The PDK used here is ASAP7 with modified .lib files: the timing, capacitance and power values were changed, while the .lef, .gds and wire RC files are unchanged. All results below are for the modified .lib, and differ from what the original PDK gives.

### src/rtl/mem_access_unit_if.sv
`default_nettype none
// ============================================================================
// Module   : mem_access_unit_if
// Purpose  : Data-memory request/response bus between the MEM stage and memory.
// Revision : 1.0 - initial release
// ============================================================================
interface mem_access_unit_if;
    logic        mem_req;
    logic        mem_we;
    logic [31:0] mem_addr;
    logic [31:0] mem_wdata;
    logic        mem_ack;
    logic [31:0] mem_rdata;

    modport master (
        output mem_req, mem_we, mem_addr, mem_wdata,
        input  mem_ack, mem_rdata
    );

    modport slave (
        input  mem_req, mem_we, mem_addr, mem_wdata,
        output mem_ack, mem_rdata
    );
endinterface
`default_nettype wire

### src/rtl/mem_access_unit.sv
`default_nettype none
// ============================================================================
// Module   : mem_access_unit
// Purpose  : Pipeline MEM stage; stalls the pipe around data-memory accesses,
//            with access/timeout error flags. Define MEM_STATS_EN to build the
//            load/store/stall performance counters (tied to zero otherwise).
// Revision : 1.0 - initial release
// ============================================================================
module mem_access_unit #(
    parameter int TIMEOUT_CYCLES = 16
) (
    input  wire logic        clk,
    input  wire logic        reset,
    input  wire logic        ex_valid,
    input  wire logic [31:0] aluout_in,
    input  wire logic [31:0] writedata_in,
    input  wire logic        memread_in,
    input  wire logic        memwrite_in,
    input  wire logic        regwrite_in,
    input  wire logic        memtoreg_in,
    input  wire logic [4:0]  write_reg_in,
    mem_access_unit_if.master mem,
    output logic             stall,
    output logic             wb_valid,
    output logic [31:0]      readdata_out,
    output logic [31:0]      ULAout_out,
    output logic [4:0]       write_reg_out,
    output logic             regwrite_out,
    output logic             memtoreg_out,
    output logic             busy,
    output logic             err_access,
    output logic             err_timeout,
    output logic [31:0]      load_count,
    output logic [31:0]      store_count,
    output logic [31:0]      stall_count
);

    localparam int                  c_WAIT_W    = $clog2(TIMEOUT_CYCLES + 1);
    localparam logic [c_WAIT_W-1:0] c_WAIT_LAST = c_WAIT_W'(TIMEOUT_CYCLES - 1);
    localparam logic [c_WAIT_W-1:0] c_WAIT_ONE  = c_WAIT_W'(1);

    localparam logic [0:0] S_IDLE   = 1'b0;
    localparam logic [0:0] S_ACCESS = 1'b1;

    logic [0:0]          r_state;
    logic [0:0]          w_state_nxt;
    logic [c_WAIT_W-1:0] r_wait_cnt;
    logic                r_mem_we;
    logic [31:0]         r_mem_addr;
    logic [31:0]         r_mem_wdata;
    logic                r_err_access;
    logic                r_err_timeout;

    logic                w_is_mem;
    logic                w_illegal;
    logic                w_start;
    logic                w_set_err_access;
    logic                w_set_err_timeout;
    logic                w_regwrite;
    logic [31:0]         w_readdata;

    assign w_is_mem  = memread_in | memwrite_in;
    assign w_illegal = (memread_in & memwrite_in) | (w_is_mem & (aluout_in[1:0] != 2'b00));

    always_ff @(posedge clk or posedge reset) begin
        if (reset) begin
            r_state <= S_IDLE;
        end else begin
            r_state <= w_state_nxt;
        end
    end

    // Outputs are forced quiet while reset is held so the pipe never sees a
    // stall or writeback from a half-reset stage.
    always_comb begin
        w_state_nxt       = r_state;
        stall             = 1'b0;
        wb_valid          = 1'b0;
        w_regwrite        = 1'b0;
        w_readdata        = 32'h0;
        w_start           = 1'b0;
        w_set_err_access  = 1'b0;
        w_set_err_timeout = 1'b0;
        if (!reset) begin
            case (r_state)
                S_IDLE: begin
                    if (ex_valid) begin
                        if (!w_is_mem) begin
                            wb_valid   = 1'b1;
                            w_regwrite = regwrite_in;
                        end else if (w_illegal) begin
                            wb_valid         = 1'b1;
                            w_set_err_access = 1'b1;
                        end else begin
                            stall       = 1'b1;
                            w_start     = 1'b1;
                            w_state_nxt = S_ACCESS;
                        end
                    end
                end
                S_ACCESS: begin
                    if (mem.mem_ack) begin
                        wb_valid    = 1'b1;
                        w_regwrite  = regwrite_in;
                        w_readdata  = r_mem_we ? 32'h0 : mem.mem_rdata;
                        w_state_nxt = S_IDLE;
                    end else if (r_wait_cnt == c_WAIT_LAST) begin
                        wb_valid          = 1'b1;
                        w_set_err_timeout = 1'b1;
                        w_state_nxt       = S_IDLE;
                    end else begin
                        stall = 1'b1;
                    end
                end
                default: w_state_nxt = S_IDLE;
            endcase
        end
    end

    always_ff @(posedge clk or posedge reset) begin
        if (reset) begin
            r_wait_cnt    <= '0;
            r_mem_we      <= 1'b0;
            r_mem_addr    <= 32'h0;
            r_mem_wdata   <= 32'h0;
            r_err_access  <= 1'b0;
            r_err_timeout <= 1'b0;
        end else begin
            if (w_start) begin
                r_wait_cnt  <= '0;
                r_mem_we    <= memwrite_in;
                r_mem_addr  <= aluout_in;
                r_mem_wdata <= writedata_in;
            end else if (r_state == S_ACCESS && stall) begin
                r_wait_cnt <= r_wait_cnt + c_WAIT_ONE;
            end
            if (w_set_err_access) begin
                r_err_access <= 1'b1;
            end
            if (w_set_err_timeout) begin
                r_err_timeout <= 1'b1;
            end
        end
    end

    assign mem.mem_req   = (r_state == S_ACCESS);
    assign mem.mem_we    = r_mem_we;
    assign mem.mem_addr  = r_mem_addr;
    assign mem.mem_wdata = r_mem_wdata;

    assign busy          = (r_state == S_ACCESS);
    assign err_access    = r_err_access;
    assign err_timeout   = r_err_timeout;
    assign regwrite_out  = w_regwrite;
    assign readdata_out  = w_readdata;
    assign ULAout_out    = aluout_in;
    assign write_reg_out = write_reg_in;
    assign memtoreg_out  = memtoreg_in;

`ifdef MEM_STATS_EN
    logic        w_ack_load;
    logic        w_ack_store;
    logic [31:0] r_load_cnt;
    logic [31:0] r_store_cnt;
    logic [31:0] r_stall_cnt;

    assign w_ack_load  = (r_state == S_ACCESS) & mem.mem_ack & ~r_mem_we;
    assign w_ack_store = (r_state == S_ACCESS) & mem.mem_ack &  r_mem_we;

    always_ff @(posedge clk or posedge reset) begin
        if (reset) begin
            r_load_cnt  <= 32'h0;
            r_store_cnt <= 32'h0;
            r_stall_cnt <= 32'h0;
        end else begin
            if (w_ack_load)  r_load_cnt  <= r_load_cnt + 32'd1;
            if (w_ack_store) r_store_cnt <= r_store_cnt + 32'd1;
            if (stall)       r_stall_cnt <= r_stall_cnt + 32'd1;
        end
    end

    assign load_count  = r_load_cnt;
    assign store_count = r_store_cnt;
    assign stall_count = r_stall_cnt;
`else
    assign load_count  = 32'h0;
    assign store_count = 32'h0;
    assign stall_count = 32'h0;
`endif

endmodule
`default_nettype wire

### src/flat_wrapper.sv
// flat-port wrapper written by rule: the top's interface ports become plain ports
module mem_access_unit_flat 
#(
    parameter int TIMEOUT_CYCLES = 16
)
  (clk, reset, ex_valid, aluout_in, writedata_in, memread_in, memwrite_in, regwrite_in, memtoreg_in, write_reg_in, stall, wb_valid, readdata_out, ULAout_out, write_reg_out, regwrite_out, memtoreg_out, busy, err_access, err_timeout, load_count, store_count, stall_count, mem_mem_req, mem_mem_we, mem_mem_addr, mem_mem_wdata, mem_mem_ack, mem_mem_rdata);
  mem_access_unit_if mem_i ();
  input  wire logic clk;
  input  wire logic reset;
  input  wire logic ex_valid;
  input  wire logic [31:0] aluout_in;
  input  wire logic [31:0] writedata_in;
  input  wire logic memread_in;
  input  wire logic memwrite_in;
  input  wire logic regwrite_in;
  input  wire logic memtoreg_in;
  input  wire logic [4:0] write_reg_in;
  output logic stall;
  output logic wb_valid;
  output logic [31:0] readdata_out;
  output logic [31:0] ULAout_out;
  output logic [4:0] write_reg_out;
  output logic regwrite_out;
  output logic memtoreg_out;
  output logic busy;
  output logic err_access;
  output logic err_timeout;
  output logic [31:0] load_count;
  output logic [31:0] store_count;
  output logic [31:0] stall_count;
  output wire logic [$bits(mem_i.mem_req)-1:0] mem_mem_req;
  output wire logic [$bits(mem_i.mem_we)-1:0] mem_mem_we;
  output wire logic [$bits(mem_i.mem_addr)-1:0] mem_mem_addr;
  output wire logic [$bits(mem_i.mem_wdata)-1:0] mem_mem_wdata;
  input wire logic [$bits(mem_i.mem_ack)-1:0] mem_mem_ack;
  input wire logic [$bits(mem_i.mem_rdata)-1:0] mem_mem_rdata;
  assign mem_mem_req = mem_i.mem_req;
  assign mem_mem_we = mem_i.mem_we;
  assign mem_mem_addr = mem_i.mem_addr;
  assign mem_mem_wdata = mem_i.mem_wdata;
  assign mem_i.mem_ack = mem_mem_ack;
  assign mem_i.mem_rdata = mem_mem_rdata;
  mem_access_unit #(.TIMEOUT_CYCLES(TIMEOUT_CYCLES)) u_core (.clk(clk), .reset(reset), .ex_valid(ex_valid), .aluout_in(aluout_in), .writedata_in(writedata_in), .memread_in(memread_in), .memwrite_in(memwrite_in), .regwrite_in(regwrite_in), .memtoreg_in(memtoreg_in), .write_reg_in(write_reg_in), .mem(mem_i), .stall(stall), .wb_valid(wb_valid), .readdata_out(readdata_out), .ULAout_out(ULAout_out), .write_reg_out(write_reg_out), .regwrite_out(regwrite_out), .memtoreg_out(memtoreg_out), .busy(busy), .err_access(err_access), .err_timeout(err_timeout), .load_count(load_count), .store_count(store_count), .stall_count(stall_count));
endmodule
### config.mk
export PLATFORM = asap7
export DESIGN_NAME = mem_access_unit_flat
export DESIGN_NICKNAME = d
export VERILOG_FILES = /design/src/rtl/mem_access_unit_if.sv /design/src/rtl/mem_access_unit.sv /design/src/flat_wrapper.sv
export SDC_FILE = /design/constraint.sdc
export NUM_CORES = 1
export LEC_CHECK = 0
export BUFFER_PORTS_ARGS = -buffer_cell BUFx3_ASAP7_75t_R
export CAP_MARGIN = 20
export CORE_ASPECT_RATIO = 0.75
export CORE_MARGIN = 0.75
export CORE_UTILIZATION = 43
export CORNER = WC
export CTS_BUF_LIST = BUFx16f_ASAP7_75t_R
export DETAILED_ROUTE_END_ITERATION = 16
export PLACE_DENSITY = 0.82
export SLEW_MARGIN = 30
export SYNTH_ARGS = -nofsm -noshare
export SYNTH_HDL_FRONTEND = slang
export SYNTH_SLANG_ARGS = --single-unit
export WC_NLDM_LIB_FILES = /design/modified/asap7sc7p5t_AO_RVT_SS_nldm_211120.lib /design/modified/asap7sc7p5t_INVBUF_RVT_SS_nldm_220122.lib /design/modified/asap7sc7p5t_OA_RVT_SS_nldm_211120.lib /design/modified/asap7sc7p5t_SIMPLE_RVT_SS_nldm_211120.lib /design/modified/asap7sc7p5t_SEQ_RVT_SS_nldm_220123.lib
### constraint.sdc
# times in ps, capacitances in fF
create_clock -name clk -period 681 [get_ports clk]
set_input_delay 34.05 -clock clk [delete_from_list [all_inputs] [get_ports clk]]
set_output_delay 34.05 -clock clk [all_outputs]
set_load 1 [all_outputs]
### asap7_excerpts/config.mk
# Excerpt of asap7/config.mk
# The design's config.mk overrides what is set with ?=.
export DONT_USE_CELLS          = *x1p*_ASAP7* *xp*_ASAP7*
export DONT_USE_CELLS          += SDF* ICG*
export IO_PLACER_H             ?= M4
export IO_PLACER_V             ?= M5
export MIN_ROUTING_LAYER       ?= M2
export MIN_CLK_ROUTING_LAYER   ?= M4
export MAX_ROUTING_LAYER       ?= M7
### asap7_excerpts/tech.lef
# Excerpt of asap7/lef/asap7_tech_1x_201209.lef
LAYER M2
  TYPE ROUTING ;
  DIRECTION HORIZONTAL ;
  WIDTH 0.018 ;
  PITCH 0.045 0.036 ;
END M2
LAYER M3
  TYPE ROUTING ;
  DIRECTION VERTICAL ;
  PITCH 0.036 ;
  WIDTH 0.018 ;
END M3
LAYER M4
  TYPE ROUTING ;
  DIRECTION HORIZONTAL ;
  PITCH 0.048 ;
  WIDTH 0.024 ;
END M4
LAYER M5
  TYPE ROUTING ;
  DIRECTION VERTICAL ;
  PITCH 0.048 ;
  WIDTH 0.024 ;
END M5
LAYER M6
  TYPE ROUTING ;
  DIRECTION HORIZONTAL ;
  PITCH 0.064 ;
  WIDTH 0.032 ;
END M6
LAYER M7
  TYPE ROUTING ;
  DIRECTION VERTICAL ;
  PITCH 0.064 ;
  WIDTH 0.032 ;
  TYPE ROUTING ;
  DIRECTION VERTICAL ;
END M7
# Excerpt of asap7/lef/asap7sc7p5t_28_R_1x_220121a.lef
SITE asap7sc7p5t
  CLASS CORE ;
  SIZE 0.054 BY 0.270 ;
END asap7sc7p5t
### asap7_excerpts/setRC.tcl
# Excerpt of asap7/setRC.tcl
# kohm/um and fF/um, for estimates until the routed wires are extracted.
set_layer_rc -layer M2 -resistance 4.62311E-02 -capacitance 1.84542E-01
set_layer_rc -layer M3 -resistance 3.63251E-02 -capacitance 1.53955E-01
set_layer_rc -layer M4 -resistance 2.03083E-02 -capacitance 1.89434E-01
set_layer_rc -layer M5 -resistance 1.93005E-02 -capacitance 1.71593E-01
set_layer_rc -layer M6 -resistance 1.18619E-02 -capacitance 1.76146E-01
set_layer_rc -layer M7 -resistance 1.25311E-02 -capacitance 1.47030E-01
set_wire_rc -signal -resistance 3.23151E-02 -capacitance 1.73323E-01
set_wire_rc -clock -resistance 5.13971E-02 -capacitance 1.44549E-01
### asap7_excerpts/modified/cells.lib
/* modified .lib: these are not the original PDK's values */
/* Excerpt of the modified library that the flow read. Cells: for some kinds of gate, the type with
   the most total area after synthesis of the first run. It also covers part of the worst setup path
   after layout of the first run. Some of that path's arcs have their delay table, with only the
   index points near the path's slews and loads. Where several tables fit an arc's edges, the
   slowest sets its delay; tables that set no delay on this path are left out. Further tables are
   examples, with their first few index points only. Units and nominal conditions, the same in each
   file, are given once. Everything else is left out. */
/* /design/modified/asap7sc7p5t_AO_RVT_SS_nldm_211120.lib (modified) */
library (asap7sc7p5t_AO_RVT_SS_nldm_211120) {
  delay_model : table_lookup;
  capacitive_load_unit (1,ff);
  leakage_power_unit : "1pW";
  time_unit : "1ps";
  voltage_unit : "1V";
  input_threshold_pct_fall : 50;
  input_threshold_pct_rise : 50;
  nom_voltage : 0.63;
  output_threshold_pct_fall : 50;
  output_threshold_pct_rise : 50;
  slew_lower_threshold_pct_fall : 10;
  slew_lower_threshold_pct_rise : 10;
  slew_upper_threshold_pct_fall : 90;
  slew_upper_threshold_pct_rise : 90;
  lu_table_template (delay_template_7x7_x1) {
    variable_1 : input_net_transition;
    variable_2 : total_output_net_capacitance;
  }
  cell (AO21x1_ASAP7_75t_R) {
    area : 0.08748;
    leakage_power () {
      value : 1084.99;
    }
    pin (Y) {
      direction : output;
      function : "(A1 * A2) + (B)";
      timing () {
        related_pin : "B";
        timing_sense : positive_unate;
        timing_type : combinational;
        when : "(!A1 * A2)";
        cell_fall (delay_template_7x7_x1) {
          index_1 ("80, 160, 320");
          index_2 ("1.44, 2.88, 5.76");
          values ( \
            "67.2969, 78.167, 97.4404", \
            "80.4374, 91.6717, 111.333", \
            "98.8805, 110.846, 131.141" \
          );
        }
      }
    }
    pin (A1) {
      direction : input;
      capacitance : 0.432185;
      rise_capacitance : 0.432185;
      fall_capacitance : 0.42593;
    }
    pin (A2) {
      direction : input;
      capacitance : 0.443732;
      rise_capacitance : 0.443532;
      fall_capacitance : 0.443732;
    }
    pin (B) {
      direction : input;
      capacitance : 0.444478;
      rise_capacitance : 0.441286;
      fall_capacitance : 0.444478;
    }
  }
}
/* /design/modified/asap7sc7p5t_INVBUF_RVT_SS_nldm_220122.lib (modified) */
library (asap7sc7p5t_INVBUF_RVT_SS_nldm_211120) {
  lu_table_template (delay_template_7x7_x1) {
    variable_1 : input_net_transition;
    variable_2 : total_output_net_capacitance;
  }
  power_lut_template (power_template_7x7_x1) {
    variable_1 : input_transition_time;
    variable_2 : total_output_net_capacitance;
  }
  cell (BUFx2_ASAP7_75t_R) {
    area : 0.0729;
    leakage_power () {
      value : 1433.28;
    }
    pin (Y) {
      direction : output;
      function : "A";
      internal_power () {
        related_pin : "A";
        rise_power (power_template_7x7_x1) {
          index_1 ("5, 10");
          index_2 ("1.44, 2.88, 5.76");
          values ( \
            "0.22731, 0.237664, 0.245766", \
            "0.224168, 0.234175, 0.242363" \
          );
        }
      }
    }
    pin (A) {
      direction : input;
      capacitance : 0.531825;
      rise_capacitance : 0.531825;
      fall_capacitance : 0.531694;
    }
  }
  cell (BUFx3_ASAP7_75t_R) {
    area : 0.08748;
    pin (Y) {
      direction : output;
      function : "A";
      timing () {
        related_pin : "A";
        timing_sense : positive_unate;
        timing_type : combinational;
        cell_fall (delay_template_7x7_x1) {
          index_1 ("40, 80, 160");
          index_2 ("1.44, 2.88, 5.76");
          values ( \
            "45.1878, 49.292, 56.216", \
            "58.1134, 62.6111, 69.8383", \
            "75.0654, 79.9379, 87.8587" \
          );
        }
      }
    }
    pin (A) {
      direction : input;
      capacitance : 0.617092;
      rise_capacitance : 0.617039;
      fall_capacitance : 0.617092;
    }
  }
  cell (INVx1_ASAP7_75t_R) {
    area : 0.04374;
    leakage_power () {
      value : 275.792;
    }
    pin (Y) {
      direction : output;
      function : "!A";
      timing () {
        related_pin : "A";
        timing_sense : negative_unate;
        timing_type : combinational;
        cell_rise (delay_template_7x7_x1) {
          index_1 ("5, 10, 20");
          index_2 ("0.72, 1.44, 2.88");
          values ( \
            "9.04179, 13.3072, 21.7296", \
            "10.652, 14.9468, 23.3789", \
            "13.8411, 18.2262, 26.6772" \
          );
        }
      }
    }
    pin (A) {
      direction : input;
      capacitance : 0.584554;
      rise_capacitance : 0.584554;
      fall_capacitance : 0.583893;
    }
  }
}
/* /design/modified/asap7sc7p5t_OA_RVT_SS_nldm_211120.lib (modified) */
library (asap7sc7p5t_OA_RVT_SS_nldm_211120) {
  lu_table_template (delay_template_7x7_x1) {
    variable_1 : input_net_transition;
    variable_2 : total_output_net_capacitance;
  }
  power_lut_template (power_template_7x7_x1) {
    variable_1 : input_transition_time;
    variable_2 : total_output_net_capacitance;
  }
  cell (OA211x2_ASAP7_75t_R) {
    area : 0.11664;
    pin (Y) {
      direction : output;
      function : "(A1 * B * C) + (A2 * B * C)";
      timing () {
        related_pin : "C";
        timing_sense : positive_unate;
        timing_type : combinational;
        when : "(A1 * !A2 * B)";
        cell_fall (delay_template_7x7_x1) {
          index_1 ("40, 80, 160");
          index_2 ("1.44, 2.88, 5.76");
          values ( \
            "65.1576, 71.4525, 81.2876", \
            "80.0751, 86.3493, 96.19", \
            "105.805, 112.478, 122.753" \
          );
        }
      }
    }
    pin (A1) {
      direction : input;
      capacitance : 0.429892;
      rise_capacitance : 0.427551;
      fall_capacitance : 0.429892;
    }
    pin (A2) {
      direction : input;
      capacitance : 0.457333;
      rise_capacitance : 0.457333;
      fall_capacitance : 0.456905;
    }
    pin (B) {
      direction : input;
      capacitance : 0.346695;
      rise_capacitance : 0.346695;
      fall_capacitance : 0.341938;
    }
    pin (C) {
      direction : input;
      capacitance : 0.356398;
      rise_capacitance : 0.356398;
      fall_capacitance : 0.349856;
    }
  }
  cell (OA21x2_ASAP7_75t_R) {
    area : 0.10206;
    leakage_power () {
      value : 1522.36;
    }
    pin (Y) {
      direction : output;
      function : "(A1 * B) + (A2 * B)";
      internal_power () {
        related_pin : "B";
        when : "(!A1 * A2)";
        rise_power (power_template_7x7_x1) {
          index_1 ("5, 10");
          index_2 ("1.44, 2.88");
          values ( \
            "0.134901, 0.140827", \
            "0.133013, 0.138731" \
          );
        }
      }
    }
    pin (A1) {
      direction : input;
      capacitance : 0.487355;
      rise_capacitance : 0.482914;
      fall_capacitance : 0.487355;
    }
    pin (A2) {
      direction : input;
      capacitance : 0.515778;
      rise_capacitance : 0.515778;
      fall_capacitance : 0.515038;
    }
    pin (B) {
      direction : input;
      capacitance : 0.505028;
      rise_capacitance : 0.505028;
      fall_capacitance : 0.49927;
    }
  }
}
/* /design/modified/asap7sc7p5t_SIMPLE_RVT_SS_nldm_211120.lib (modified) */
library (asap7sc7p5t_SIMPLE_RVT_SS_nldm_211120) {
  lu_table_template (delay_template_7x7_x1) {
    variable_1 : input_net_transition;
    variable_2 : total_output_net_capacitance;
  }
  cell (AND2x2_ASAP7_75t_R) {
    area : 0.08748;
    leakage_power () {
      value : 1626.09;
    }
    pin (Y) {
      direction : output;
      function : "(A * B)";
    }
    pin (A) {
      direction : input;
      capacitance : 0.438546;
      rise_capacitance : 0.438546;
      fall_capacitance : 0.428411;
    }
    pin (B) {
      direction : input;
      capacitance : 0.48058;
      rise_capacitance : 0.48009;
      fall_capacitance : 0.48058;
    }
  }
  cell (AND3x1_ASAP7_75t_R) {
    area : 0.08748;
    pin (Y) {
      direction : output;
      function : "(A * B * C)";
      timing () {
        related_pin : "C";
        timing_sense : positive_unate;
        timing_type : combinational;
        cell_fall (delay_template_7x7_x1) {
          index_1 ("20, 40");
          index_2 ("11.52, 23.04, 46.08");
          values ( \
            "65.7368, 110.895, 201.095", \
            "71.1141, 116.29, 206.479" \
          );
        }
      }
    }
    pin (A) {
      direction : input;
      capacitance : 0.537695;
      rise_capacitance : 0.536105;
      fall_capacitance : 0.537695;
    }
    pin (B) {
      direction : input;
      capacitance : 0.50091;
      rise_capacitance : 0.50091;
      fall_capacitance : 0.491944;
    }
    pin (C) {
      direction : input;
      capacitance : 0.500136;
      rise_capacitance : 0.500136;
      fall_capacitance : 0.489437;
    }
  }
  cell (NAND2x1_ASAP7_75t_R) {
    area : 0.08748;
    leakage_power () {
      value : 764.925;
    }
    pin (Y) {
      direction : output;
      function : "(!A) + (!B)";
      timing () {
        related_pin : "A";
        timing_sense : negative_unate;
        timing_type : combinational;
        cell_rise (delay_template_7x7_x1) {
          index_1 ("5, 10, 20");
          index_2 ("0.72, 1.44");
          values ( \
            "17.8135, 23.4619", \
            "19.7702, 25.4671", \
            "23.9802, 29.6425" \
          );
        }
      }
    }
    pin (A) {
      direction : input;
      capacitance : 0.924899;
      rise_capacitance : 0.924899;
      fall_capacitance : 0.89242;
    }
    pin (B) {
      direction : input;
      capacitance : 0.924444;
      rise_capacitance : 0.924352;
      fall_capacitance : 0.924444;
    }
  }
  cell (NOR2x1_ASAP7_75t_R) {
    area : 0.08748;
    leakage_power () {
      value : 1095.55;
    }
    pin (Y) {
      direction : output;
      function : "(!A * !B)";
      timing () {
        related_pin : "A";
        timing_sense : negative_unate;
        timing_type : combinational;
        cell_rise (delay_template_7x7_x1) {
          index_1 ("5, 10");
          index_2 ("0.72, 1.44, 2.88");
          values ( \
            "12.6897, 16.9213, 25.2921", \
            "14.1749, 18.4379, 26.8431" \
          );
        }
      }
    }
    pin (A) {
      direction : input;
      capacitance : 1.15645;
      rise_capacitance : 1.1231;
      fall_capacitance : 1.15645;
    }
    pin (B) {
      direction : input;
      capacitance : 1.17545;
      rise_capacitance : 1.17545;
      fall_capacitance : 1.17334;
    }
  }
  cell (OR2x2_ASAP7_75t_R) {
    area : 0.08748;
    leakage_power () {
      value : 1443.64;
    }
    pin (Y) {
      direction : output;
      function : "(A) + (B)";
      timing () {
        related_pin : "A";
        timing_sense : positive_unate;
        timing_type : combinational;
        cell_rise (delay_template_7x7_x1) {
          index_1 ("5, 10, 20");
          index_2 ("1.44, 2.88, 5.76");
          values ( \
            "35.7813, 43.0596, 56.2326", \
            "38.3643, 45.6357, 58.8501", \
            "43.2585, 50.5111, 63.6938" \
          );
        }
      }
    }
    pin (A) {
      direction : input;
      capacitance : 0.614944;
      rise_capacitance : 0.604036;
      fall_capacitance : 0.614944;
    }
    pin (B) {
      direction : input;
      capacitance : 0.632867;
      rise_capacitance : 0.632867;
      fall_capacitance : 0.63156;
    }
  }
  cell (TIEHIx1_ASAP7_75t_R) {
    area : 0.04374;
    leakage_power () {
      value : 0.530404;
    }
    pin (H) {
      direction : output;
      function : "1";
    }
  }
}
/* /design/modified/asap7sc7p5t_SEQ_RVT_SS_nldm_220123.lib (modified) */
library (asap7sc7p5t_SEQ_RVT_SS_nldm_220123) {
  lu_table_template (delay_template_7x7) {
    variable_1 : input_net_transition;
    variable_2 : total_output_net_capacitance;
  }
  power_lut_template (passive_power_template_7x1) {
    variable_1 : input_transition_time;
  }
  cell (DFFASRHQNx1_ASAP7_75t_R) {
    area : 0.37908;
    leakage_power () {
      value : 1761.93;
    }
    pin (QN) {
      direction : output;
      function : "IQN";
      timing () {
        related_pin : "CLK";
        timing_sense : non_unate;
        timing_type : rising_edge;
        cell_fall (delay_template_7x7) {
          index_1 ("10, 20");
          index_2 ("5.76, 11.52");
          values ( \
            "135.126, 170.117", \
            "139.076, 174.046" \
          );
        }
      }
    }
    pin (CLK) {
      direction : input;
      capacitance : 0.438322;
      rise_capacitance : 0.438322;
      fall_capacitance : 0.43773;
      internal_power () {
        when : "(!D * !RESETN * !SETN * !QN)";
        rise_power (passive_power_template_7x1) {
          index_1 ("5, 10, 20");
          values ( \
            "0.312034, 0.309723, 0.306063" \
          );
        }
      }
    }
    pin (D) {
      direction : input;
      capacitance : 0.533089;
      rise_capacitance : 0.533089;
      fall_capacitance : 0.52691;
    }
    pin (RESETN) {
      direction : input;
      capacitance : 0.711065;
      rise_capacitance : 0.711065;
      fall_capacitance : 0.708077;
    }
    pin (SETN) {
      direction : input;
      capacitance : 1.03667;
      rise_capacitance : 1.03667;
      fall_capacitance : 1.03616;
    }
    ff (IQN,IQNN) {
      clear : "!SETN";
      clocked_on : "CLK";
      next_state : "!D";
      preset : "!RESETN";
    }
  }
}
(results with the modified .lib)
# Word-level counts from Yosys, hierarchy flattened

Index checks and enable logic that the tools add are counted.

Flip-flop bits (word level): 73
Logic and storage cells: 51
Input bits: 109
Output and inout port bits: 238

Mux-type cells: 34
Reduce and logical (&&, ||, !) cells: 3
Bitwise logic cells: 5
Equal/unequal tests: 1
Add/subtract/negate cells: 1

Operator list:

| cell                | count |
|---|---|
| $mux 32             | 4 |
| $mux 1              | 25 |
| $mux 5              | 2 |
| $pmux 1 s2          | 3 |
| $add 5x1->5 const B | 1 |
| $eq 5x4->1 const B  | 1 |
| $reduce_bool 2->1   | 2 |
| $and 1x1->1         | 2 |
| $or 1x1->1          | 2 |
| $logic_and 1x1->1   | 1 |
| $not 1->1           | 1 |

# Logic depth before layout (Yosys ltp)

Gate-level depths: netlist of the first run.

Word-level depth: 11
Mapped depth: 7
Gate-level depth less buffers: 4

# Least setup slack after synthesis of the first run

No wires, ideal clock.

Path kind: input -> register
Start: input reset
End: register u_core.r_state, in the netlist u_core.busy
Setup slack: 173.5 ps
Data required time: 642.3 ps
Arrival: 468.7 ps
Stages: 7
Cells stage by stage: BUFx3 -> INVx2 -> AND3x1 -> BUFx6f -> AO21x1 -> BUFx3 -> AO21x1

RTL lines:

| what                 | RTL line              | RTL |
|---|---|---|
| from (decl)          | flat_wrapper.sv:9     | `input wire logic reset;` |
| to (signal assigned) | mem_access_unit.sv:69 | `r_state <= w_state_nxt;` |
| to (decl)            | mem_access_unit.sv:45 | `logic [0:0] r_state;` |

# Worst setup path in the final report of the first run

Start: register u_core.r_state, in the netlist u_core.busy
End: output stall

Cells in the longest elaborated chain, start to end: 3

RTL lines:

| what           | RTL line              | RTL |
|---|---|---|
| $not 1->1      | mem_access_unit.sv:85 | `case (r_state)` |
| $pmux 1 s2 (*) | mem_access_unit.sv:85 |  |
| $mux 1 (*)     | mem_access_unit.sv:84 | `if (!reset) begin` |
| to (decl)      | flat_wrapper.sv:18    | `output logic stall;` |

Mark *: on every way between the ends. The rest lies on a longest branch, timed or not.

# The excerpt's cells in the synthesized netlist of the first run

Cells by type:

| cell                          | count | area of all instances (um2) |
|---|---|---|
| DFFASRHQNx1                   | 73    | 27.673 |
| BUFx2                         | 144   | 10.498 |
| OA21x2                        | 64    | 6.532 |
| OR2x2                         | 63    | 5.511 |
| INVx1                         | 72    | 3.149 |
| AND2x2                        | 35    | 3.062 |
| BUFx3                         | 6     | 0.525 |
| AND3x1                        | 4     | 0.350 |
| AO21x1                        | 4     | 0.350 |
| NAND2x1                       | 4     | 0.350 |
| NOR2x1                        | 3     | 0.262 |
| OA211x2                       | 1     | 0.117 |
| TIEHIx1                       | 1     | 0.044 |
| types not in the excerpt (15) | 23    | 3.280 |
| total                         | 497   | 61.703 |

# Slew, load and delay along the final worst setup path of the first run

Loads are pin plus wire capacitance. Wire resistance can move a delay away from a plain table lookup.

Path kind: register -> output
Clock arrival at the launching flip-flop: 81.7 ps

Arcs:

| cell        | timing arc | edges      | input wire delay (ps) | slew at the input (ps) | fanout | load capacitance (fF) | cell delay (ps) |
|---|---|---|---|---|---|---|---|
| DFFASRHQNx1 | CLK->QN    | rise->fall | 0.0                   | 18.8                   | 7      | 6.00                  | 139.8 |
| OA211x2     | C->Y       | fall->fall | 0.6                   | 97.4                   | 2      | 2.89                  | 91.9 |
| AND3x1      | C->Y       | fall->fall | 0.2                   | 31.8                   | 20     | 13.93                 | 75.5 |
| AO21x1      | B->Y       | fall->fall | 1.0                   | 127.0                  | 5      | 4.51                  | 96.8 |
| BUFx3       | A->Y       | fall->fall | 0.7                   | 73.6                   | 1      | 1.17                  | 55.2 |

Arrival: 543.6 ps
Data required time: 647.0 ps
Setup slack: 103.4 ps

(results with the modified .lib)
==> results of run 1 <==
## worst paths after layout
check                                         from                        to  slack [ps]  cells after the start
worst max-delay path                   u_core.busy                     stall         103                      4
worst min-delay path                   mem_mem_ack      u_core.r_wait_cnt[1]          19                      4
worst max register to register         u_core.busy  u_core.mem.mem_wdata[28]         132                      5
worst min register to register  u_core.err_timeout        u_core.err_timeout          86                      1
max in group asynchronous                    reset   u_core.mem.mem_addr[26]         454                      4
min in group asynchronous                    reset         u_core.err_access          25                      3
## metrics by stage
step | hold slack, ps | std cells | instance area, µm² | total power (µW) | setup WS (ps)
6_report | 18.7 | 849 | 84.4 | 511 | 103
5_1_grt | 20.4 | 849 | 84.4 | 524 | 81.2
4_1_cts | 16.1 | 847 | 84.2 | 513 | 95.4
3_5_place_dp | 68.1 | 829 | 80.7 | 348 | 146
3_3_place_gp | 68.1 | 827 | 80.4 | 347 | 153
2_1_floorplan | 46.7 | 664 | 69.0 | 280 | 174
## final cells by class
cell class | instances | area share
tie | 169 | 0.0875
inverter | 73 | 0.0382
timing repair buffer | 248 | 0.260
multi-input combinational | 194 | 0.221
tap | 76 | 0.0262
clock inverter | 7 | 0.00552
clock buffer | 9 | 0.0342
sequential | 73 | 0.328
## cell usage after synthesis (all sizes together), types with 2 or more instances
master     count
OAI21          4
OR2           63
OR3            2
NOR2           3
NAND2          4
INV           73
DFFASRHQN     73
AND3           4
AO21           4
OR4            2
OA21          64
AND2          35
BUF          155
## power breakdown
part	internal [µW]	leakage [µW]	switching (µW)
clock	122	0.0509	42.8
combinational	99.2	0.553	48.7
sequential	187	0.0807	11.0
## kinds of logic after synthesis
family	count (synthesis)	share of synthesized area
buffers and inverters	228	0.248
AND/OR/NAND/NOR	117	0.172
AO/OA/AOI/OAI	77	0.130
flip-flops	73	0.448
other	2	0.00142
## critical path, stage by stage (launching register included)
cell         delay, ps
DFFASRHQNx1        140
OA211x2             92
AND3x1              75
AO21x1              97
BUFx3               55
## per-layer routing
| metal | GRT usage | share of wire |
|---|---|---|
| M7 | 0 | 0 |
| M6 | 0.00317 | 0.0029 |
| M5 | 0.0416 | 0.11 |
| M4 | 0.0524 | 0.16 |
| M3 | 0.142 | 0.37 |
| M2 | 0.214 | 0.36 |
## sequential cells by signal, summed over array words and instances (netlist names)
register              flops
u_core.mem.mem_addr      32
u_core.mem.mem_wdata     32
u_core.r_wait_cnt         5
u_core.busy               1
u_core.err_access         1
u_core.err_timeout        1
u_core.mem.mem_we         1
## timing repair
action	CTS	global route
hold buffers	2	0
endpoints found under the hold margin	25	0
endpoints found under the setup margin	0	0
==> flow_metrics.env, run 1 <==
export IMPL_start_kind="register"
export IMPL_grt_max_degree=69
export IMPL_arrival_ps=544
export IMPL_row_count=38
export IMPL_drt_iter0_drc=139
export IMPL_finish_utilization=0.595
export IMPL_clock_sink_count=73
export IMPL_cp_max_fo=20
export IMPL_drv_slew=0
export IMPL_gp_congestion=0.548
export IMPL_wl_m4_um=229
export IMPL_die_x_um=15.3
export IMPL_rsz0062_at_grt="no"
export IMPL_cts_resized=0
export IMPL_clk_latency_ps=82
export IMPL_end_kind="output port"
export IMPL_fin_worst_skew_ps=6.23
export IMPL_cp_required_ps=647
export IMPL_fmax_mhz=1730
export IMPL_io_pins=347
export IMPL_regArea_um2=27.7
export IMPL_overflow=0
export IMPL_numCtsBuffers=9
export IMPL_worst_ir_drop_vdd_mv=2.51
export IMPL_hp_class="input pin to register"
export IMPL_vias=4706
export IMPL_cts_root_buf="BUFx16f"
export IMPL_core_um2=142
export IMPL_synth_main_ff_cell="DFFASRHQNx1"
export IMPL_tns_ps=0
export IMPL_final_min_clock_period_ps=578
export IMPL_multi_input_area_um2=18.6
export IMPL_syn_inst=497
export IMPL_fin_nets=877
export IMPL_yosys_area_top_type="DFFASRHQNx1"
export IMPL_ys_async_sr_fraction=1.00
export IMPL_setup_viol=0
export IMPL_cts_max_level=3
export IMPL_start_util=0.435
export IMPL_viasPerCell=5.54
export IMPL_cts_tree="done"
export IMPL_synth_area_um2=61.7
export IMPL_power_leakage_uw=0.685
export IMPL_drtPass1Iterations=4
export IMPL_post_cts_setup_buffer_count=0
export IMPL_synth_avg_cell_area_um2=0.124
export IMPL_finalHoldViolCount=0
export IMPL_nFillCells=772
export IMPL_tightest_slew_ps=197
export IMPL_cts_max_path_buffers=2
export IMPL_final_cell_mix="BUFx3, TIELOx1, INVx1, DFFASRHQNx1, TIEHIx1"
export IMPL_cap_violations=0
export IMPL_dieArea_um2=182
export IMPL_yosysUniqueCellTypes=28
export IMPL_wl_m2_um=500
export IMPL_synth_seq_area_share=0.448
export IMPL_area_growth_pct=36.9
export IMPL_max_slew_margin_rel=0.383
export IMPL_layout_commonest_cell="BUFx3"
export IMPL_drive_above_1_share=0.554
export IMPL_synth_seq_cells=73
export IMPL_grt_pass1_wl_um=2070
export IMPL_die_h_um=11.9
export IMPL_num_antenna_cells=0
export IMPL_route_detailed_drc=0
export IMPL_outcome="complete, no violations"
export IMPL_grt_pass1_vias=4469
export IMPL_yosys_warnings=1
export IMPL_wl_per_cell_um=1.65
export IMPL_hpwlAfterDp_um=1130
export IMPL_path_clk_slew_ps=19
export IMPL_dr_wl_m3_um=515
export IMPL_yosys_area_top_type_share=0.448
export IMPL_cellPowerDensity_mw_per_mm2=6050
export IMPL_ant_nets=0
export IMPL_period_share=0.848
export IMPL_crit_type="register to output port"
export IMPL_wl_um=1400
export IMPL_grtUsageTotal=0.0899
export IMPL_numPortBuffers=238
export IMPL_synth_area_top_cells="DFFASRHQNx1, BUFx2, OA21x2"
(Power assumes the default switching activity.)
==> inputs of run 2 (changes only) <==
ABC_AREA = 1   (was default)
CORE_UTILIZATION = 44   (was 43)
PLACE_DENSITY = 0.83   (was 0.82)
clock period = 540 ps   (was 681 ps; I/O delays follow)
(results with the modified .lib)
==> run 2 against run 1 <==
Hold slack lost 15 ps. Utilization grew 0.77 points. Cell area grew 1.7%. Critical path type unchanged. Clock power grew 26%. Total power grew 28%. First-iteration DRC count shrank 9.4%. Sequential share of layout area shrank 0.55 points. Largest power group unchanged. Register-to-register slack lost 22 ps. Wire length grew 5.9%. Flip-flop and latch count is the same. Clock skew shrank 0.20 ps.
==> flow_metrics.env, run 2 <==
export IMPL_outcome="complete, no violations"
export IMPL_start_util=0.450
export IMPL_slowest_delay_ps=107
export IMPL_cap_violations=0
export IMPL_worst_ir_drop_vdd_mv=2.91
export IMPL_start_kind="register"
export IMPL_ant_nets=0
export IMPL_numCtsBuffers=9
export IMPL_wl_m4_um=204
export IMPL_synth_seq_area_share=0.432
export IMPL_die_h_um=12.0
export IMPL_drtPass1Iterations=2
export IMPL_crit_chain="INVx1, AND4x1, BUFx6f, BUFx4f, AND2x2, BUFx3"
export IMPL_period_share=0.919
export IMPL_vias=5087
export IMPL_dr_wl_m3_um=556
export IMPL_cts_max_level=3
export IMPL_r2r_end="u_core.mem.mem_addr[13]"
export IMPL_reg2reg_depth=5
export IMPL_drv_slew=0
export IMPL_crit_start="u_core.busy"
export IMPL_wl_per_cell_um=1.71
export IMPL_area_growth_pct=34.0
export IMPL_core_um2=142
export IMPL_synth_main_ff_cell="DFFASRHQNx1"
export IMPL_dieArea_um2=184
export IMPL_clock_sink_count=73
export IMPL_clk_latency_ps=82
export IMPL_hpwlAfterDp_um=1180
export IMPL_overflow=0
export IMPL_final_min_clock_period_ps=496
export IMPL_power_leakage_uw=0.714
export IMPL_worstHoldEndpoint="u_core.mem.mem_addr[14]"
export IMPL_critPathBufInv=4
export IMPL_die_x_um=15.4
export IMPL_numPortBuffers=238
export IMPL_yosysUniqueCellTypes=23
export IMPL_critPathSlowestCell="DFFASRHQNx1"
export IMPL_wl_um=1480
export IMPL_grt_pass1_vias=4690
export IMPL_yosys_area_top_type_share=0.432
export IMPL_synth_seq_cells=73
export IMPL_min_from="aluout_in[14]"
export IMPL_place_area_um2=81.8
export IMPL_wl_m2_um=545
export IMPL_synth_most_common_cell="BUFx2"
export IMPL_cp_required_ps=513
export IMPL_arrival_ps=469
export IMPL_yosys_area_top_type="DFFASRHQNx1"
export IMPL_path_clk_slew_ps=19
export IMPL_layout_commonest_cell="BUFx3"
export IMPL_num_antenna_cells=0
export IMPL_fmax_mhz=2020
export IMPL_yosys_warnings=1
export IMPL_synth_area_top_cells="DFFASRHQNx1, BUFx2, AO21x2"
export IMPL_grt_max_degree=64
export IMPL_synth_area_um2=64.1
export IMPL_hold_path_depth=3
export IMPL_gp_congestion=0.586
export IMPL_hp_class="input pin to register"
export IMPL_cts_tree="done"
export IMPL_cp_max_fo=13
export IMPL_fin_nets=897
export IMPL_io_pins=347
export IMPL_setup_viol=0
export IMPL_power_total_uw=653
export IMPL_nFillCells=805
export IMPL_cts_max_path_buffers=2
export IMPL_final_cells=868
export IMPL_drive_above_1_share=0.470
export IMPL_fin_worst_skew_ps=6.03
export IMPL_route_detailed_drc=0
export IMPL_finalHoldViolCount=0
export IMPL_cts_root_buf="BUFx16f"
export IMPL_cellPowerDensity_mw_per_mm2=7600
export IMPL_rsz0062_at_grt="no"
export IMPL_drt_iter0_drc=126
export IMPL_dp_cells=846
export IMPL_r2r_start="u_core.busy"
export IMPL_synth_avg_cell_area_um2=0.124
export IMPL_max_slew_margin_rel=0.483
export IMPL_syn_inst=517
export IMPL_row_count=38
export IMPL_viasPerCell=5.86
export IMPL_tns_ps=0
export IMPL_tightest_slew_ps=166
export IMPL_grt_pass1_wl_um=2230
export IMPL_end_kind="output port"
export IMPL_cts_resized=0
export IMPL_final_cell_mix="BUFx3, TIELOx1, INVx1"
export IMPL_postLayoutCellArea_um2=85.9
export IMPL_grtUsageTotal=0.0947
export IMPL_ys_async_sr_fraction=1.00
export IMPL_yosys_top_cells_count="BUFx2, INVx1, DFFASRHQNx1"
export IMPL_crit_type="register to output port"
export IMPL_path_delay_family="buffers and inverters"
export IMPL_r2r_slack_ps=110
run 2: cell count changes after synthesis, moves of 11 or more:
cell,previous run,this run
AO21x2,0,60
OR2x2,63,0
OA21x2,64,0
AND3x1,4,68
NOR2x1,3,14
run 2: what timing repair did:
item	CTS	global route
hold endpoints to repair	35	0
setup endpoints to repair	0	13
setup buffers	0	2
hold buffers	1	0
run 2: worst max-delay path by stage:
stage,endpoint,slack [ps],cells after the start
2_1_floorplan,u_core.mem.mem_we,168,6
3_3_place_gp,readdata_out[12],120,4
3_5_place_dp,readdata_out[12],99,6
4_1_cts,readdata_out[12],7,6
5_1_grt,readdata_out[12],22,6
6_report,readdata_out[12],44,6
run 2: where the power goes:
part / internal, µW / switching (µW) / total (µW)
logic: 135 / 71.9 / 207
clock network: 153 / 54.2 / 208
registers: 224 / 13.9 / 238
run 2: cell families (layout without fill, tap and decap cells):
family          count (synthesis)  count (layout)  synth area share
other cells                     2             169           0.00137
flops                          73              73             0.432
compound gates                 75              75             0.120
simple gates                  127             127             0.176
xor+xnor                        2               2           0.00501
buf+inv                       238             346             0.266
run 2: worst reg2reg max path, stage delays in order, from the launching register on:
cell,delay [ps]
DFFASRHQNx1,100
BUFx2,57
AND3x1,44
BUFx3,88
AND3x1,67
AO21x1,36
run 2: routing by layer:
| layer | vias to the layer above | share of wire | GRT usage |
|---|---|---|---|
| M7 | - | 0 | 0 |
| M3 | 516 | 0.38 | 0.147 |
| M2 | 2495 | 0.37 | 0.223 |
| M6 | 4 | 0.0027 | 0.00301 |
| M1 | 1836 | - | - |
| M5 | 8 | 0.12 | 0.0571 |
| M4 | 228 | 0.14 | 0.0475 |
run 2: area by class of cell:
cell class	instances	area [µm²]	area share
tie	169	7.39	0.0861
tap	76	2.22	0.0258
timing repair buffer	252	22.3	0.260
clock buffer	9	2.89	0.0336
clock inverter	6	0.437	0.00509
multi-input combinational	204	19.3	0.225
sequential	73	27.7	0.322
inverter	79	3.67	0.0428
run 2: metrics by stage:
step / utilization / hold WS (ps) / setup WS, ps
2_1_floorplan: - / 34.5 / 168
3_3_place_gp: 0.572 / 54.0 / 120
3_5_place_dp: 0.574 / 54.0 / 98.5
4_1_cts: 0.598 / 1.97 / 6.84
5_1_grt: 0.603 / 0.223 / 21.8
6_report: 0.603 / 3.43 / 43.9
==> inputs of run 3 (changes only) <==
==> constraint.sdc (replaced) <==
# times in ps, capacitances in fF
create_clock -name clk -period 540 [get_ports clk]
set_input_delay 27 -clock clk [delete_from_list [all_inputs] [get_ports clk]]
set_output_delay 27 -clock clk [all_outputs]
set_load 10 [all_outputs]
(results with the modified .lib)
==> run 3 against run 2 <==
Die area unchanged. Setup slack lost 22 ps. Clock skew is 0.26 ps lower. Final cell count grew 0.12%. Total power grew 26%. Sequential share of layout area fell by 0.24 points. Flip-flop and latch count unchanged. Clock power up 2%. Cell area increased by 0.75%. Hold slack lost 1.1 ps.
==> flow_metrics.env, run 3 (synthesized netlist as in run 2, its figures left out) <==
export IMPL_outcome="complete, no violations"
export IMPL_cp_required_ps=513
export IMPL_power_leakage_uw=0.720
export IMPL_cts_root_buf="BUFx16f"
export IMPL_dp_slack_ps=71.5
export IMPL_grt_max_degree=64
export IMPL_nFillCells=775
export IMPL_grtUsageTotal=0.0956
export IMPL_rsz0062_at_grt="no"
export IMPL_area_growth_pct=35.0
export IMPL_numPortBuffers=238
export IMPL_fmax_mhz=1930
export IMPL_tightest_slew_ps=169
export IMPL_vias=5107
export IMPL_row_count=38
export IMPL_tns_ps=0
export IMPL_wl_per_cell_um=1.72
export IMPL_fin_ws_ps=21.6
export IMPL_route_detailed_drc=0
export IMPL_start_util=0.450
export IMPL_cap_violations=0
export IMPL_wl_um=1490
export IMPL_crit_start="u_core.busy"
export IMPL_r2r_start="u_core.busy"
export IMPL_finalHoldViolCount=0
export IMPL_final_cell_mix="BUFx3, TIELOx1, INVx1"
export IMPL_drtPass1Iterations=2
export IMPL_cellPowerDensity_mw_per_mm2=9500
export IMPL_start_kind="register"
export IMPL_ant_nets=0
export IMPL_fin_nets=897
export IMPL_cts_max_path_buffers=2
export IMPL_viasPerCell=5.88
export IMPL_period_share=0.960
export IMPL_overflow=0
export IMPL_cts_tree="done"
export IMPL_hpwlAfterDp_um=1190
export IMPL_num_antenna_cells=0
export IMPL_crit_type="register to output port"
export IMPL_critPathSlowestCell="DFFASRHQNx1"
export IMPL_die_h_um=12.0
export IMPL_drv_slew=0
export IMPL_final_min_clock_period_ps=518
export IMPL_core_um2=142
export IMPL_drt_iter0_drc=100
export IMPL_layout_commonest_cell="BUFx3"
export IMPL_end_kind="output port"
export IMPL_grt_pass1_vias=4878
export IMPL_finish_utilization=0.608
export IMPL_drive_above_1_share=0.469
export IMPL_fin_worst_skew_ps=5.77
export IMPL_clock_sink_count=73
export IMPL_io_pins=347
export IMPL_numCtsBuffers=9
export IMPL_cp_max_fo=13
export IMPL_setup_viol=0
export IMPL_max_slew_margin_rel=0.472
export IMPL_worst_ir_drop_vdd_mv=3.47
export IMPL_clk_latency_ps=82
export IMPL_crit_chain="INVx1, AND4x1, BUFx6f, BUFx4f, AND2x2, BUFx3"
export IMPL_die_x_um=15.4
export IMPL_slowest_delay_ps=100
export IMPL_grt_pass1_wl_um=2270
export IMPL_min_from="aluout_in[14]"
export IMPL_multi_input_area_um2=19.3
export IMPL_arrival_ps=491
export IMPL_gp_congestion=0.577
export IMPL_dieArea_um2=184
export IMPL_regArea_um2=27.7
export IMPL_cts_max_level=3
export IMPL_path_clk_slew_ps=20
export IMPL_hp_class="input pin to register"
[run 3: stage by stage]
step           std cells  instance area, µm²  hold slack, ps  power [µW]
5_1_grt              869                86.5           0.832         840
4_1_cts              867                86.2           0.833         824
2_1_floorplan        684                71.4            34.5         522
3_3_place_gp         844                81.5            44.4         608
3_5_place_dp         848                82.4            44.8         611
6_report             869                86.5            2.35         822
[run 3: critical path, delay by kind of cell, from the launching register on]
kind | cells | cell delay, ps
buf+inv | 4 | 200
flops | 1 | 100
simple gates | 2 | 104
[run 3: path summary, 6_finish.rpt]
kind,slack (ps),endpoint,cells after the start
worst max-delay path,22,readdata_out[18],6
worst min-delay path,2,u_core.mem.mem_addr[14],3
worst max register to register,117,u_core.mem.mem_addr[13],5
worst min register to register,93,u_core.mem.mem_addr[0],1
max in group asynchronous,328,u_core.mem.mem_addr[9],6
min in group asynchronous,27,u_core.r_wait_cnt[0],4
[run 3: where the power goes]
group / switching [µW] / total (µW) / internal [µW] / leakage [µW]
sequential: 13.9 / 238 / 224 / 0.0714
clock: 56.2 / 212 / 155 / 0.0516
combinational: 232 / 372 / 140 / 0.597
[run 3: what timing repair did]
item                       4_1_cts  5_1_grt
hold buffers                     2        0
resized for setup                0        0
setup buffers                    1        0
hold endpoints to repair         7        0
setup endpoints to repair       13        0
[run 3: per-layer routing]
layer  wire length, µm  share of wire  global-route usage  vias up
M4                 220           0.15              0.0519      229
M7                   0              0                   0        -
M5                 166           0.11              0.0564        8
M2                 529           0.35               0.219     2482
M6                   4         0.0027             0.00301        4
M3                 573           0.38               0.151      547
M1                   -              -                   -     1837
[run 3: layout make-up]
| cell class | instances | area share |
|---|---|---|
| Clock buffer | 9 | 0.0334 |
| Inverter | 79 | 0.0425 |
| Sequential cell | 73 | 0.320 |
| Clock inverter | 7 | 0.00876 |
| Tap cell | 76 | 0.0256 |
| Tie cell | 169 | 0.0854 |
| Timing Repair Buffer | 252 | 0.262 |
| Multi-Input combinational cell | 204 | 0.223 |
